<file path="config.mk">
export PLATFORM = ihp-sg13g2
export DESIGN_NAME = fpnew_hub_opgroup_arbiter
export DESIGN_NICKNAME = d
export VERILOG_FILES = /design/src/rtl/fpnew_pkg.sv /design/src/rtl/fpnew_hub_rr_arbiter.sv /design/src/rtl/fpnew_hub_opgroup_arbiter.sv
export SDC_FILE = /design/constraint.sdc
export NUM_CORES = 1
export LEC_CHECK = 0
export ABC_AREA = 1
export BUFFER_PORTS_ARGS = -buffer_cell sg13g2_buf_4
export CELL_PAD_IN_SITES_DETAIL_PLACEMENT = 0
export CELL_PAD_IN_SITES_GLOBAL_PLACEMENT = 2
export CORE_MARGIN = 18
export CORE_UTILIZATION = 30
export DETAILED_ROUTE_END_ITERATION = 6
export MAX_ROUTING_LAYER = Metal4
export PLACE_DENSITY = 0.92
export SLEW_MARGIN = 10
export SYNTH_ARGS = -nofsm -noshare
export SYNTH_HDL_FRONTEND = slang
export SYNTH_HIERARCHICAL = 1
export SYNTH_SLANG_ARGS = --single-unit
</file>
<file path="constraint.sdc">
create_clock -name clk_i -period 1.43 [get_ports clk_i]
set_input_delay 0 -clock clk_i [delete_from_list [all_inputs] [get_ports clk_i]]
set_output_delay 0 -clock clk_i [all_outputs]
set_load 0.01 [all_outputs]
</file>
<file path="src/rtl/fpnew_pkg.sv">
// Shared FPU types: IEEE status flags and the round-robin pointer helper
// used by the HUB opgroup output arbiter.
package fpnew_pkg;

  typedef struct packed {
    logic nv;  // invalid operation
    logic dz;  // divide by zero
    logic of;  // overflow
    logic uf;  // underflow
    logic nx;  // inexact
  } status_t;

  // Modulo-num increment of a slice index; num-1 wraps to 0.
  function automatic int unsigned rr_next_idx(input int unsigned current,
                                              input int unsigned num);
    return (current + 32'd1 >= num) ? 32'd0 : current + 32'd1;
  endfunction

endpackage

</file>
<file path="src/rtl/fpnew_hub_rr_arbiter.sv">
// Combinational round-robin grant: first valid slice at or above the
// pointer, wrapping to the low indices when none is found there.
module fpnew_hub_rr_arbiter #(
  parameter int unsigned NumSlices = 2,
  parameter int unsigned IdxWidth  = 1
) (
  input  logic [NumSlices-1:0] i_valid,
  input  logic [IdxWidth-1:0]  i_rr,
  output logic [NumSlices-1:0] o_grant,
  output logic [IdxWidth-1:0]  o_idx,
  output logic                 o_any_valid
);

  logic w_found;

  always_comb begin
    // NOTE: every output gets a default before the search loops so no path
    // through the block leaves a value unassigned (which would infer a latch).
    w_found = 1'b0;
    o_grant = '0;
    o_idx   = '0;
    for (int unsigned i = 0; i < NumSlices; i++) begin
      if (!w_found && i >= 32'(i_rr) && i_valid[i]) begin
        o_grant[i] = 1'b1;
        o_idx      = IdxWidth'(i);
        w_found    = 1'b1;
      end
    end
    for (int unsigned i = 0; i < NumSlices; i++) begin
      if (!w_found && i < 32'(i_rr) && i_valid[i]) begin
        o_grant[i] = 1'b1;
        o_idx      = IdxWidth'(i);
        w_found    = 1'b1;
      end
    end
    o_any_valid = w_found;
  end

endmodule

</file>
<file path="src/rtl/fpnew_hub_opgroup_arbiter.sv">
// Round-robin merge of per-format HUB opgroup slice outputs into one
// full-throughput registered output stage with valid/ready handshake.
module fpnew_hub_opgroup_arbiter
  import fpnew_pkg::*;
#(
  parameter int unsigned NumSlices = 2,
  parameter int unsigned Width     = 32,
  parameter type         TagType   = logic,
  localparam int unsigned IdxWidth = (NumSlices > 1) ? $clog2(NumSlices) : 1
) (
  input  logic                             clk_i,
  input  logic                             rst_ni,
  input  logic [NumSlices-1:0][Width-1:0]  slice_result_i,
  input  status_t [NumSlices-1:0]          slice_status_i,
  input  logic [NumSlices-1:0]             slice_ext_bit_i,
  input  TagType [NumSlices-1:0]           slice_tag_i,
  input  logic [NumSlices-1:0]             slice_valid_i,
  output logic [NumSlices-1:0]             slice_ready_o,
  input  logic [NumSlices-1:0]             slice_busy_i,
  input  logic                             flush_i,
  output logic [Width-1:0]                 result_o,
  output status_t                          status_o,
  output logic                             extension_bit_o,
  output TagType                           tag_o,
  output logic [IdxWidth-1:0]              fmt_idx_o,
  output logic                             out_valid_o,
  input  logic                             out_ready_i,
  output logic                             busy_o
);

  logic                 r_out_valid;
  logic [Width-1:0]     r_result;
  status_t              r_status;
  logic                 r_ext;
  TagType               r_tag;
  logic [IdxWidth-1:0]  r_idx;
  logic [IdxWidth-1:0]  r_rr;

  logic [NumSlices-1:0] w_grant;
  logic [IdxWidth-1:0]  w_idx;
  logic                 w_any_valid;
  logic                 w_reg_ready;
  logic                 w_accept;

  fpnew_hub_rr_arbiter #(
    .NumSlices (NumSlices),
    .IdxWidth  (IdxWidth)
  ) u_rr_arbiter (
    .i_valid     (slice_valid_i),
    .i_rr        (r_rr),
    .o_grant     (w_grant),
    .o_idx       (w_idx),
    .o_any_valid (w_any_valid)
  );

  // The output stage can take new data when empty or draining this cycle.
  assign w_reg_ready   = ~r_out_valid | out_ready_i;
  assign w_accept      = w_any_valid & w_reg_ready & ~flush_i;
  assign slice_ready_o = w_grant & {NumSlices{w_reg_ready & ~flush_i}};

  // NOTE: sequential state uses non-blocking assignments so every register
  // samples pre-edge values regardless of block ordering.
  always_ff @(posedge clk_i or negedge rst_ni) begin
    if (!rst_ni) begin
      r_out_valid <= 1'b0;
    end else if (flush_i) begin
      r_out_valid <= 1'b0;
    end else if (w_accept) begin
      r_out_valid <= 1'b1;
    end else if (out_ready_i) begin
      r_out_valid <= 1'b0;
    end
  end

  // NOTE: the data registers are reset too, so a reset mid-stall leaves
  // all-zero outputs rather than the stale held result.
  always_ff @(posedge clk_i or negedge rst_ni) begin
    if (!rst_ni) begin
      r_result <= '0;
      r_status <= '0;
      r_ext    <= 1'b0;
      r_tag    <= '0;
      r_idx    <= '0;
      r_rr     <= '0;
    end else if (w_accept) begin
      r_result <= slice_result_i[w_idx];
      r_status <= slice_status_i[w_idx];
      r_ext    <= slice_ext_bit_i[w_idx];
      r_tag    <= slice_tag_i[w_idx];
      r_idx    <= w_idx;
      r_rr     <= IdxWidth'(rr_next_idx(32'(w_idx), NumSlices));
    end
  end

  assign result_o        = r_result;
  assign status_o        = r_status;
  assign extension_bit_o = r_ext;
  assign tag_o           = r_tag;
  assign fmt_idx_o       = r_idx;
  assign out_valid_o     = r_out_valid;
  assign busy_o          = r_out_valid | (|slice_busy_i) | (|slice_valid_i);

endmodule

</file>
<file path="ihp-sg13g2_excerpts/config.mk">
# From ihp-sg13g2/config.mk (excerpt)
# The design's config.mk overrides what is set with ?=.
export DONT_USE_CELLS += \
sg13g2_lgcp_1 \
sg13g2_sighold \
sg13g2_slgcp_1 \
sg13g2_dfrbp_2
export CORE_MARGIN ?= 17.5
export PLACE_DENSITY ?= 0.65
export MIN_ROUTING_LAYER    ?= Metal2
export MAX_ROUTING_LAYER    ?= Metal5
</file>
<file path="ihp-sg13g2_excerpts/tech.lef">
# From ihp-sg13g2/lef/sg13g2_tech.lef (excerpt)
LAYER Metal1
  TYPE ROUTING ;
  DIRECTION HORIZONTAL ;
  PITCH 0.42 ;
  WIDTH 0.16 ;
END Metal1
LAYER Metal2
  TYPE ROUTING ;
  DIRECTION VERTICAL ;
  PITCH 0.48 ;
  WIDTH 0.20 ;
END Metal2
LAYER Metal3
  TYPE ROUTING ;
  DIRECTION HORIZONTAL ;
  PITCH 0.42 ;
  WIDTH 0.20 ;
END Metal3
LAYER Metal4
  TYPE ROUTING ;
  DIRECTION VERTICAL ;
  PITCH 0.48 ;
  WIDTH 0.20 ;
END Metal4
LAYER Metal5
  TYPE ROUTING ;
  DIRECTION HORIZONTAL ;
  PITCH 0.42 ;
  WIDTH 0.20 ;
END Metal5
# From ihp-sg13g2/lef/sg13g2_stdcell.lef (excerpt)
SITE CoreSite
  CLASS CORE ;
  SIZE 0.48 BY 3.78 ;
END CoreSite
</file>
<file path="ihp-sg13g2_excerpts/setRC.tcl">
# From ihp-sg13g2/setRC.tcl (excerpt)
# Resistance in kohm and capacitance in pF, per um of wire. Final timing uses extracted values instead.
set_layer_rc -layer Metal2 -resistance 2.53519E-03 -capacitance 1.69121E-04
set_layer_rc -layer Metal3 -resistance 1.54329E-03 -capacitance 1.82832E-04
set_layer_rc -layer Metal4 -resistance 6.31424E-04 -capacitance 1.66454E-04
set_layer_rc -layer Metal5 -resistance 6.84051E-04 -capacitance 8.57431E-05
set_wire_rc -signal -resistance 2.07259E-03 -capacitance 1.73072E-04
set_wire_rc -clock -resistance 2.48603E-03 -capacitance 1.44812E-04
</file>
<file path="ihp-sg13g2_excerpts/cells.lib">
/* Parts of the Liberty data used for synthesis and timing (excerpt, values as in the source). It
   holds, for a selection of cell families, the type with the most total area after synthesis (run
   1). It also covers part of the worst setup path after synthesis (run 1). Delay tables are given
   for some arcs of that path, cut to the rows and columns near its slews and loads. Further tables
   are examples, with their first few index points only. Everything else is left out. */
/* ihp-sg13g2/lib/sg13g2_stdcell_typ_1p20V_25C.lib */
library (sg13g2_stdcell_typ_1p20V_25C) {
  delay_model : table_lookup;
  capacitive_load_unit (1,pf);
  leakage_power_unit : "1pW";
  time_unit : "1ns";
  voltage_unit : "1V";
  input_threshold_pct_fall : 50;
  input_threshold_pct_rise : 50;
  nom_temperature : 25;
  nom_voltage : 1.2;
  output_threshold_pct_fall : 50;
  output_threshold_pct_rise : 50;
  slew_lower_threshold_pct_fall : 20;
  slew_lower_threshold_pct_rise : 20;
  slew_upper_threshold_pct_fall : 80;
  slew_upper_threshold_pct_rise : 80;
  operating_conditions (sg13g2_stdcell_typ_1p20V_25C) {
    process : 1;
    temperature : 25;
    voltage : 1.2;
  }
  lu_table_template (TIMING_DELAY_7x7ds1) {
    variable_1 : input_net_transition;
    variable_2 : total_output_net_capacitance;
  }
  power_lut_template (passive_POWER_7x1ds1) {
    variable_1 : input_transition_time;
  }
  cell (sg13g2_a21oi_2) {
    area : 14.5152;
    cell_leakage_power : 228.946;
    pin (Y) {
      direction : "output";
      function : "!((A1*A2)+B1)";
      max_capacitance : 0.6;
      timing () {
        related_pin : "A1";
        timing_sense : negative_unate;
        timing_type : combinational;
        cell_rise (TIMING_DELAY_7x7ds1) {
          index_1 ("0.0186, 0.0966, 0.174");
          index_2 ("0.001, 0.0468");
          values ( \
            "0.0426892, 0.17852", \
            "0.0672979, 0.210893", \
            "0.0802396, 0.238021" \
          );
        }
      }
    }
    pin (A1) {
      direction : "input";
      capacitance : 0.00581304;
    }
    pin (A2) {
      direction : "input";
      capacitance : 0.00608028;
    }
    pin (B1) {
      direction : "input";
      capacitance : 0.00564011;
    }
  }
  cell (sg13g2_buf_2) {
    area : 9.072;
    pin (X) {
      direction : "output";
      function : "A";
      max_capacitance : 0.6;
      timing () {
        related_pin : "A";
        timing_sense : positive_unate;
        timing_type : combinational;
        cell_rise (TIMING_DELAY_7x7ds1) {
          index_1 ("0.0186, 0.0966");
          index_2 ("0.001, 0.0468");
          values ( \
            "0.0560683, 0.126202", \
            "0.0935084, 0.164723" \
          );
        }
      }
    }
    pin (A) {
      direction : "input";
      capacitance : 0.00261926;
    }
  }
  cell (sg13g2_buf_8) {
    area : 23.5872;
    cell_leakage_power : 692.69;
    pin (X) {
      direction : "output";
      function : "A";
      max_capacitance : 2.4;
      timing () {
        related_pin : "A";
        timing_sense : positive_unate;
        timing_type : combinational;
        cell_rise (TIMING_DELAY_7x7ds1) {
          index_1 ("0.0186, 0.0966");
          index_2 ("0.001, 0.1872");
          values ( \
            "0.0558704, 0.128711", \
            "0.0936785, 0.167695" \
          );
        }
      }
    }
    pin (A) {
      direction : "input";
      capacitance : 0.00856578;
    }
  }
  cell (sg13g2_dfrbpq_1) {
    area : 48.9888;
    cell_leakage_power : 510.516;
    pin (Q) {
      direction : "output";
      function : "IQ";
      max_capacitance : 0.3;
      timing () {
        related_pin : "CLK";
        timing_sense : non_unate;
        timing_type : rising_edge;
        cell_rise (TIMING_DELAY_7x7ds1) {
          index_1 ("0.0186, 0.0966, 0.174");
          index_2 ("0.001, 0.0234");
          values ( \
            "0.156312, 0.221556", \
            "0.193883, 0.259702", \
            "0.219552, 0.28525" \
          );
        }
      }
    }
    pin (CLK) {
      direction : "input";
      capacitance : 0.00276968;
      internal_power () {
        rise_power (passive_POWER_7x1ds1) {
          index_1 ("0.0186, 0.0966");
          values ( \
            "0.0110468, 0.0106605" \
          );
        }
      }
    }
    pin (D) {
      direction : "input";
      capacitance : 0.00141962;
    }
    pin (RESET_B) {
      direction : "input";
      capacitance : 0.00508666;
    }
    ff (IQ,IQN) {
      clear : "RESET_B'";
      clocked_on : "CLK";
      next_state : "D";
    }
  }
  cell (sg13g2_inv_2) {
    area : 7.2576;
    pin (Y) {
      direction : "output";
      function : "!(A)";
      max_capacitance : 0.6;
      timing () {
        related_pin : "A";
        timing_sense : negative_unate;
        timing_type : combinational;
        cell_fall (TIMING_DELAY_7x7ds1) {
          index_1 ("0.0186, 0.0966");
          index_2 ("0.001, 0.0468, 0.078");
          values ( \
            "0.0173028, 0.0716669, 0.106156", \
            "0.0342181, 0.117249, 0.15504" \
          );
        }
      }
    }
    pin (A) {
      direction : "input";
      capacitance : 0.00567488;
    }
  }
  cell (sg13g2_nand2_1) {
    area : 7.2576;
    cell_leakage_power : 81.2456;
    pin (Y) {
      direction : "output";
      function : "!(A*B)";
      max_capacitance : 0.3;
      timing () {
        related_pin : "A";
        timing_sense : negative_unate;
        timing_type : combinational;
        cell_rise (TIMING_DELAY_7x7ds1) {
          index_1 ("0.0186, 0.0966, 0.174");
          index_2 ("0.001, 0.0234");
          values ( \
            "0.022718, 0.0868603", \
            "0.0437056, 0.129513", \
            "0.0541793, 0.163308" \
          );
        }
        cell_fall (TIMING_DELAY_7x7ds1) {
          index_1 ("0.0186, 0.0966, 0.174");
          index_2 ("0.001, 0.0234");
          values ( \
            "0.0301493, 0.124142", \
            "0.0529312, 0.165599", \
            "0.0657727, 0.201198" \
          );
        }
      }
    }
    pin (A) {
      direction : "input";
      capacitance : 0.00288593;
    }
    pin (B) {
      direction : "input";
      capacitance : 0.00297812;
    }
  }
}
</file>
== The excerpt's cells in the synthesized netlist (run 1) ==
{| class="wikitable"
|+ Instances and area
! library cell !! count !! area of all instances (µm²)
|-
| dfrbpq_1 || 42 || 2,057.5
|-
| nand2_1 || 200 || 1,451.5
|-
| buf_8 || 10 || 235.9
|-
| a21oi_2 || 3 || 43.5
|-
| buf_2 || 4 || 36.3
|-
| inv_2 || 2 || 14.5
|-
| other types (11) || 64 || 602.4
|-
| total || 325 || 4,441.7
|}

== Slew, load and delay along the worst setup path after synthesis (run 1) ==
OpenSTA, ideal clock, no wires.

* Kind: register -> register
* Clock arrival at the launching flip-flop: 0.0000 ns

{| class="wikitable"
|+ Arcs
! library cell !! timing arc !! edge in and out !! input slew (ns) !! load capacitance (pF) !! cell delay (ns)
|-
| dfrbpq_1 || CLK -> Q || rise -> rise || 0.0000 || 0.0150 || 0.1882
|-
| inv_2 || A -> Y || rise -> fall || 0.0711 || 0.0059 || 0.0365
|-
| a21oi_2 || A1 -> Y || fall -> rise || 0.0243 || 0.0110 || 0.0743
|-
| buf_8 || A -> X || rise -> rise || 0.0700 || 0.0221 || 0.0891
|-
| buf_2 || A -> X || rise -> rise || 0.0269 || 0.0294 || 0.1037
|-
| nand2_1 || A -> Y || rise -> fall || 0.0705 || 0.0029 || 0.0541
|-
| nand2_1 || B -> Y || fall -> rise || 0.0388 || 0.0031 || 0.0396
|-
| nand3_1 || B -> Y || rise -> fall || 0.0301 || 0.0028 || 0.0684
|-
| nand2_1 || A -> Y || fall -> rise || 0.0761 || 0.0014 || 0.0397
|}

* Data arrival time: 0.6935 ns
* Data required time: 1.3115 ns
* Slack: 0.6180 ns

==> results.json, run 1 <==
{
  "final_nets": 577,
  "drive_above_1_share_pct": 30.7,
  "placed_area_sq_mm": 0.00627,
  "wl_metal4_microns": 55,
  "grt_usage_pct": 8.95,
  "crit_path_start_kind": "flip-flop",
  "drc": 0,
  "fp.dieW_microns": 158,
  "cap_violations": 0,
  "numCtsBuffers": 9,
  "synth_xor_area_share_pct": 0,
  "synth-compound-area-share_pct": 1.18,
  "grt_pass1_vias": 2724,
  "dpl.hpwl_microns": 9740,
  "timing.hold.ws_ns": 0.0186,
  "synth.area.mux_share_pct": 0,
  "hold_viol_final": 0,
  "top_layer": "Metal4",
  "fin_area_sq_mm": 0.00650,
  "cts_tree": "built",
  "cp.arrival_ns": 1.29,
  "yosysUniqueCellTypes": 17,
  "routed-wl-metal3_microns": 5290,
  "worst_pin_slew_ns": 0.237,
  "diodes": 0,
  "power.total_mw": 3.15,
  "seq_area_sq_mm": 0.00206,
  "die-area_sq_mm": 0.0249,
  "synth-seq-cells": 42,
  "synth_comb_area_leader": "simple AND/OR/NAND/NOR gates",
  "cts.path.max_buffers": 2,
  "area_delta_synth_final_pct": 46.4,
  "multiInputGateArea_sq_mm": 0.00195,
  "ctsResizeCount": 0,
  "vias": 2440,
  "hold_class": "in2reg",
  "clkTransAtPathRegs_ns": 0.05,
  "crit_buf_inv": 3,
  "layout_common_cells": "nand2_1, buf_4, dfrbpq_1, buf_1, nand3_1",
  "viasPerCell": 4.93,
  "firstDrtPassIters": 4,
  "drv_slew": 0,
  "wirelength_microns": 11500,
  "syn_inst": 325,
  "cp_max_fo": 8,
  "min_period_over_period_pct": 82.5,
  "core.rowCount": 31,
  "cts.hold.buffers_added": 3,
  "drt-initial-drc-count": 68,
  "finalSetupViolCount": 0,
  "synthTopCellsByArea": "dfrbpq_1, nand2_1, nand3_1",
  "wl_metal2_microns": 6160,
  "cts_max_level": 3,
  "synth_fp_nets": 411,
  "post_cts.repair.setup_buffers": 0,
  "start_util_pct": 31.3,
  "portBuffers": 129,
  "p_per_area_mw_per_mm2": 485,
  "cp_top_family": "buffers and inverters",
  "ant_nets": 0,
  "fin_setup_tns_ns": 0,
  "rsz0062_at_grt": "no",
  "yosysTopAreaCell": "dfrbpq_1",
  "final_common_cell": "nand2_1",
  "taps": 0,
  "clock_latency_ns": 0.23,
  "nFillCells": 906,
  "grt_max_degree": 9,
  "critPathSlowestCell": "dfrbpq_1",
  "slowest_delay_ns": 0.22,
  "yosys.area_share.simple_pct": 42.6,
  "cp.required_ns": 1.54,
  "cts.sinks": 42,
  "min_period_ns": 1.18,
  "antenna_found_initial": 0,
  "crit_type": "reg2reg",
  "critical_path.endpoint_type": "flip-flop",
  "drv_fanout": 0,
  "outcome": "complete, no violations",
  "p_leak_nw": 519,
  "syn_avg_cell_area_sq_um": 13.7,
  "grt_pass1_wl_microns": 17900,
  "crit_chain": "inv_2, a21oi_2, buf_1, buf_1, nand2_1, nand2_1, nand3_1, nand2_1",
  "synth_top_area_share_pct": 46.3,
  "synth_area_sq_mm": 0.00444,
  "path_common_cell": "nand2_1",
  "clock_skew_ns": 0.00456,
  "relSlewSlack_pct": 90.6,
  "fp.dieH_microns": 158,
  "vdd_drop_max_mv": 21.4,
  "cts_root_buf": "buf_4",
  "fmax_ghz": 0.848,
  "overflow": 0,
  "synth_warnings": 4,
  "gp_congestion": 0.674,
  "io_pins": 130,
  "ys_seq_area_share_pct": 46.3,
  "core_sq_mm": 0.0142,
  "wl_per_cell_microns": 23.2
}
[stage by stage]
step	util (%)	setup slack, ns	instances
2_1_floorplan	-	0.618	325
3_3_place_gp	44.3	0.305	476
3_5_place_dp	44.3	0.243	476
4_1_cts	45.8	0.223	494
5_1_grt	45.9	0.104	495
6_report	45.9	0.250	495
[cells in the mapped netlist]
master	count
nand4_1	2
buf_4	5
inv_4	3
nor2_1	1
nand2_2	2
a21oi_1	1
a21oi_2	3
and2_1	2
inv_2	2
inv_1	2
buf_1	5
nand2_1	200
nor3_1	1
dfrbpq_1	42
buf_2	4
nand3_1	40
buf_8	10
[layer usage]
metal / up-vias / global-route usage, %
Metal3: 14 / 10.7
Metal1: 1380 / -
Metal4: 0 / 0
Metal2: 1046 / 15.6
Metal5: - / -
[final cells by class]
type,instances,share of cell area [%]
Inverter,7,0.893
Sequential cell,42,31.6
Timing Repair Buffer,179,35.0
Multi-Input combinational cell,252,29.9
Clock buffer,9,2.01
Clock inverter,6,0.502
[path summary, 6_finish.rpt]
| path | startpoint | end | slack, ns | cells after the start |
|---|---|---|---|---|
| max | r_rr | result_o[1] | 0.25 | 8 |
| min | slice_result_i[14] | result_o[14] | 0.02 | 5 |
| max reg2reg | r_rr | result_o[1] | 0.25 | 8 |
| min reg2reg | result_o[14] | result_o[14] | 0.30 | 2 |
| max in group asynchronous | rst_ni | result_o[29] | 0.56 | 4 |
| min in group asynchronous | rst_ni | result_o[23] | 0.32 | 2 |
[cell families after synthesis]
| group | count (synthesis) |
|---|---|
| and+or+nand+nor | 248 |
| AOI/OAI and AO/OA | 4 |
| buffers and inverters | 31 |
| DFF | 42 |
[flip-flops by register name, indices dropped and copies added (netlist names)]
name             count
result_o            32
status_o             5
extension_bit_o      1
fmt_idx_o            1
out_valid_o          1
r_rr                 1
tag_o                1
[worst min-delay path, stage by stage]
cell and delay, ns:
buf_4 0.06, nand2_1 0.03, nand2_1 0.05, nand3_1 0.04, nand2_1 0.04
[where the power goes]
part           switching (mW)  total, mW  internal (mW)
registers              0.0730       1.90           1.83
logic                   0.318      0.732          0.414
clock network           0.279      0.524          0.244
total                   0.670       3.15           2.48
Note: power is estimated with default switching activity, not from simulation.
==> inputs of run 2 (changes only) <==
ABC_AREA = 0   (was 1)
PLACE_DENSITY = 0.85   (was 0.92)
clock period = 1.2 ns   (was 1.43 ns; I/O delays follow)
==> run 2 against run 1 <==
Compared with the run above:
- worst setup slack worse by 0.11 ns
- critical path type unchanged
- largest cell class unchanged
- largest power group unchanged
- synthesized cell count shrank 54%
- critical path depth shrank 2
- via count decreased by 34%
- utilization increased by 2.9 points
- sequential power rose by 23%
==> results.json, run 2 <==
{
  "wl_metal4_microns": 2,
  "path_common_cell": "mux2_1",
  "wirelength_microns": 9420,
  "fin_setup_tns_ns": 0,
  "core_sq_mm": 0.0123,
  "drv_fanout": 0,
  "start_util_pct": 31.0,
  "cts.path.max_buffers": 2,
  "yosysTopAreaCell": "dfrbpq_1",
  "yosys.area_share.simple_pct": 3.06,
  "hold_viol_final": 0,
  "drt-initial-drc-count": 58,
  "critical_path.endpoint_type": "flip-flop",
  "cp_max_fo": 8,
  "cts.sinks": 42,
  "cp.required_ns": 1.32,
  "crit_path_start_kind": "flip-flop",
  "crit_chain": "nand2b_1, and2_1, buf_2, buf_8, mux2_1, mux2_1",
  "portBuffers": 129,
  "wl_metal2_microns": 4870,
  "area_delta_synth_final_pct": 57.6,
  "cts_max_level": 3,
  "firstDrtPassIters": 4,
  "postLayoutSetupSlackWorst_ns": 0.140,
  "clock_skew_ns": 0.00571,
  "grt_pass1_vias": 1941,
  "ys_seq_area_share_pct": 54.2,
  "slowest_delay_ns": 0.20,
  "post_cts.repair.setup_buffers": 0,
  "taps": 0,
  "crit_type": "reg2reg",
  "die-area_sq_mm": 0.0221,
  "ant_nets": 0,
  "preCtsSetupSlack_ns": 0.139,
  "clock_latency_ns": 0.23,
  "timing.rr.start": "r_rr",
  "routed-wl-metal3_microns": 4550,
  "fp.dieW_microns": 149,
  "synth-seq-cells": 42,
  "diodes": 0,
  "min_from": "slice_result_i[48]",
  "rsz0062_at_grt": "no",
  "finalSetupViolCount": 0,
  "core.rowCount": 29,
  "final_nets": 391,
  "synth_top_area_share_pct": 54.2,
  "vias": 1604,
  "synth.area.mux_share_pct": 38.3,
  "synth-compound-area-share_pct": 0.239,
  "synth_area_sq_mm": 0.00380,
  "relSlewSlack_pct": 90.9,
  "vdd_drop_max_mv": 7.36,
  "io_pins": 130,
  "cap_violations": 0,
  "min_period_over_period_pct": 88.3,
  "synth_warnings": 4,
  "p_per_area_mw_per_mm2": 662,
  "synthTopCellsByArea": "dfrbpq_1, mux2_1, buf_8",
  "synth.cells.most_frequent": "mux2_1, dfrbpq_1, buf_2, buf_8",
  "largest_reg_flops": 32,
  "wl_per_cell_microns": 30.5,
  "top_layer": "Metal4",
  "yosysMostFrequentCell": "mux2_1",
  "syn_avg_cell_area_sq_um": 25.7,
  "synth_fp_nets": 234,
  "synth_comb_area_leader": "multiplexers",
  "hold_class": "in2reg",
  "cp.arrival_ns": 1.18,
  "timing.hold.ws_ns": 0.0524,
  "overflow": 0,
  "fp.dieH_microns": 149,
  "cts_tree": "built",
  "syn_inst": 148,
  "min_period_ns": 1.06,
  "yosysUniqueCellTypes": 15,
  "antenna_found_initial": 0,
  "cts_root_buf": "buf_4",
  "gp_congestion": 0.665,
  "drv_slew": 0,
  "fmax_ghz": 0.943,
  "synth_xor_area_share_pct": 0,
  "dpl.hpwl_microns": 7890,
  "drc": 0,
  "numCtsBuffers": 9,
  "grt_max_degree": 9,
  "final_common_cell": "buf_4",
  "p_leak_nw": 448,
  "synth_flop_cell": "dfrbpq_1",
  "worst_pin_slew_ns": 0.227,
  "grt_usage_pct": 8.20,
  "outcome": "complete, no violations",
  "grt_pass1_wl_microns": 13900,
  "drive_above_1_share_pct": 48.9,
  "crit_start": "r_rr",
  "critPathSlowestCell": "dfrbpq_1",
  "layout_common_cells": "buf_4, mux2_1, dfrbpq_1",
  "clkTransAtPathRegs_ns": 0.05,
  "viasPerCell": 5.19
}
-- run 2: cell types whose count changed in the layout (fill, tap and decap cells not counted), moves of 3 or more --
cell and change:
a21oi_2 -3, buf_1 -27, nand3_1 -40, inv_4 -3
nand2_1 -200, mux2_1 +79, buf_8 +4
-- run 2: cell type report --
class                      instances  area (sq um)
fill                             693          6280
timing repair buffer             156          2170
sequential                        42          2060
multi-input combinational         93          1580
clock buffer                       9           131
clock inverter                     6          32.7
inverter                           3          16.3
-- run 2: worst paths after layout --
check | end | slack, ns | depth (start not counted)
worst max-delay path | result_o[11] | 0.14 | 6
worst min register to register | result_o[28] | 0.32 | 1
max in group asynchronous | result_o[9] | 0.93 | 2
min in group asynchronous | status_o[3] | 0.07 | 2
worst min-delay path | result_o[16] | 0.05 | 3
worst max register to register | result_o[11] | 0.14 | 6
-- run 2: stage by stage --
step,util [%],area (sq um),cells,power (mW)
2_1_floorplan,-,3800,148,2.76
3_3_place_gp,47.2,5790,292,3.37
3_5_place_dp,47.2,5790,292,3.38
4_1_cts,48.8,5980,309,4.02
5_1_grt,48.8,5980,309,4.15
6_report,48.8,5980,309,3.96
-- run 2: repair_timing --
action / in CTS / in global routing
hold buffers: 2 / 0
gates resized for setup: 0 / 0
hold endpoints to repair: 1 / 0
-- run 2: metal layers --
metal / global-route usage, % / vias to the layer above
Metal1: - / 882
Metal4: 0 / 0
Metal2: 13.6 / 720
Metal3: 10.4 / 2
Metal5: - / -
-- run 2: critical path: cells and delay by family (launching register included) --
kind,cells,cell delay [ns]
buffers and inverters,2,0.28
muxes,2,0.27
DFF,1,0.20
and+or+nand+nor,2,0.19
-- run 2: kinds of logic (layout without fill, tap and decap cells) --
logic type             Yosys count  count (layout)
AO/OA/AOI/OAI                    1               1
buffers and inverters           13             174
flip-flops                      42              42
multiplexers                    80              80
AND/OR/NAND/NOR                 12              12
-- run 2: power breakdown --
part | total [mW] | internal [mW] | switching, mW
Clock | 0.619 | 0.290 | 0.328
Combinational | 1.01 | 0.697 | 0.309
Sequential | 2.34 | 2.23 | 0.105
Total | 3.96 | 3.22 | 0.742
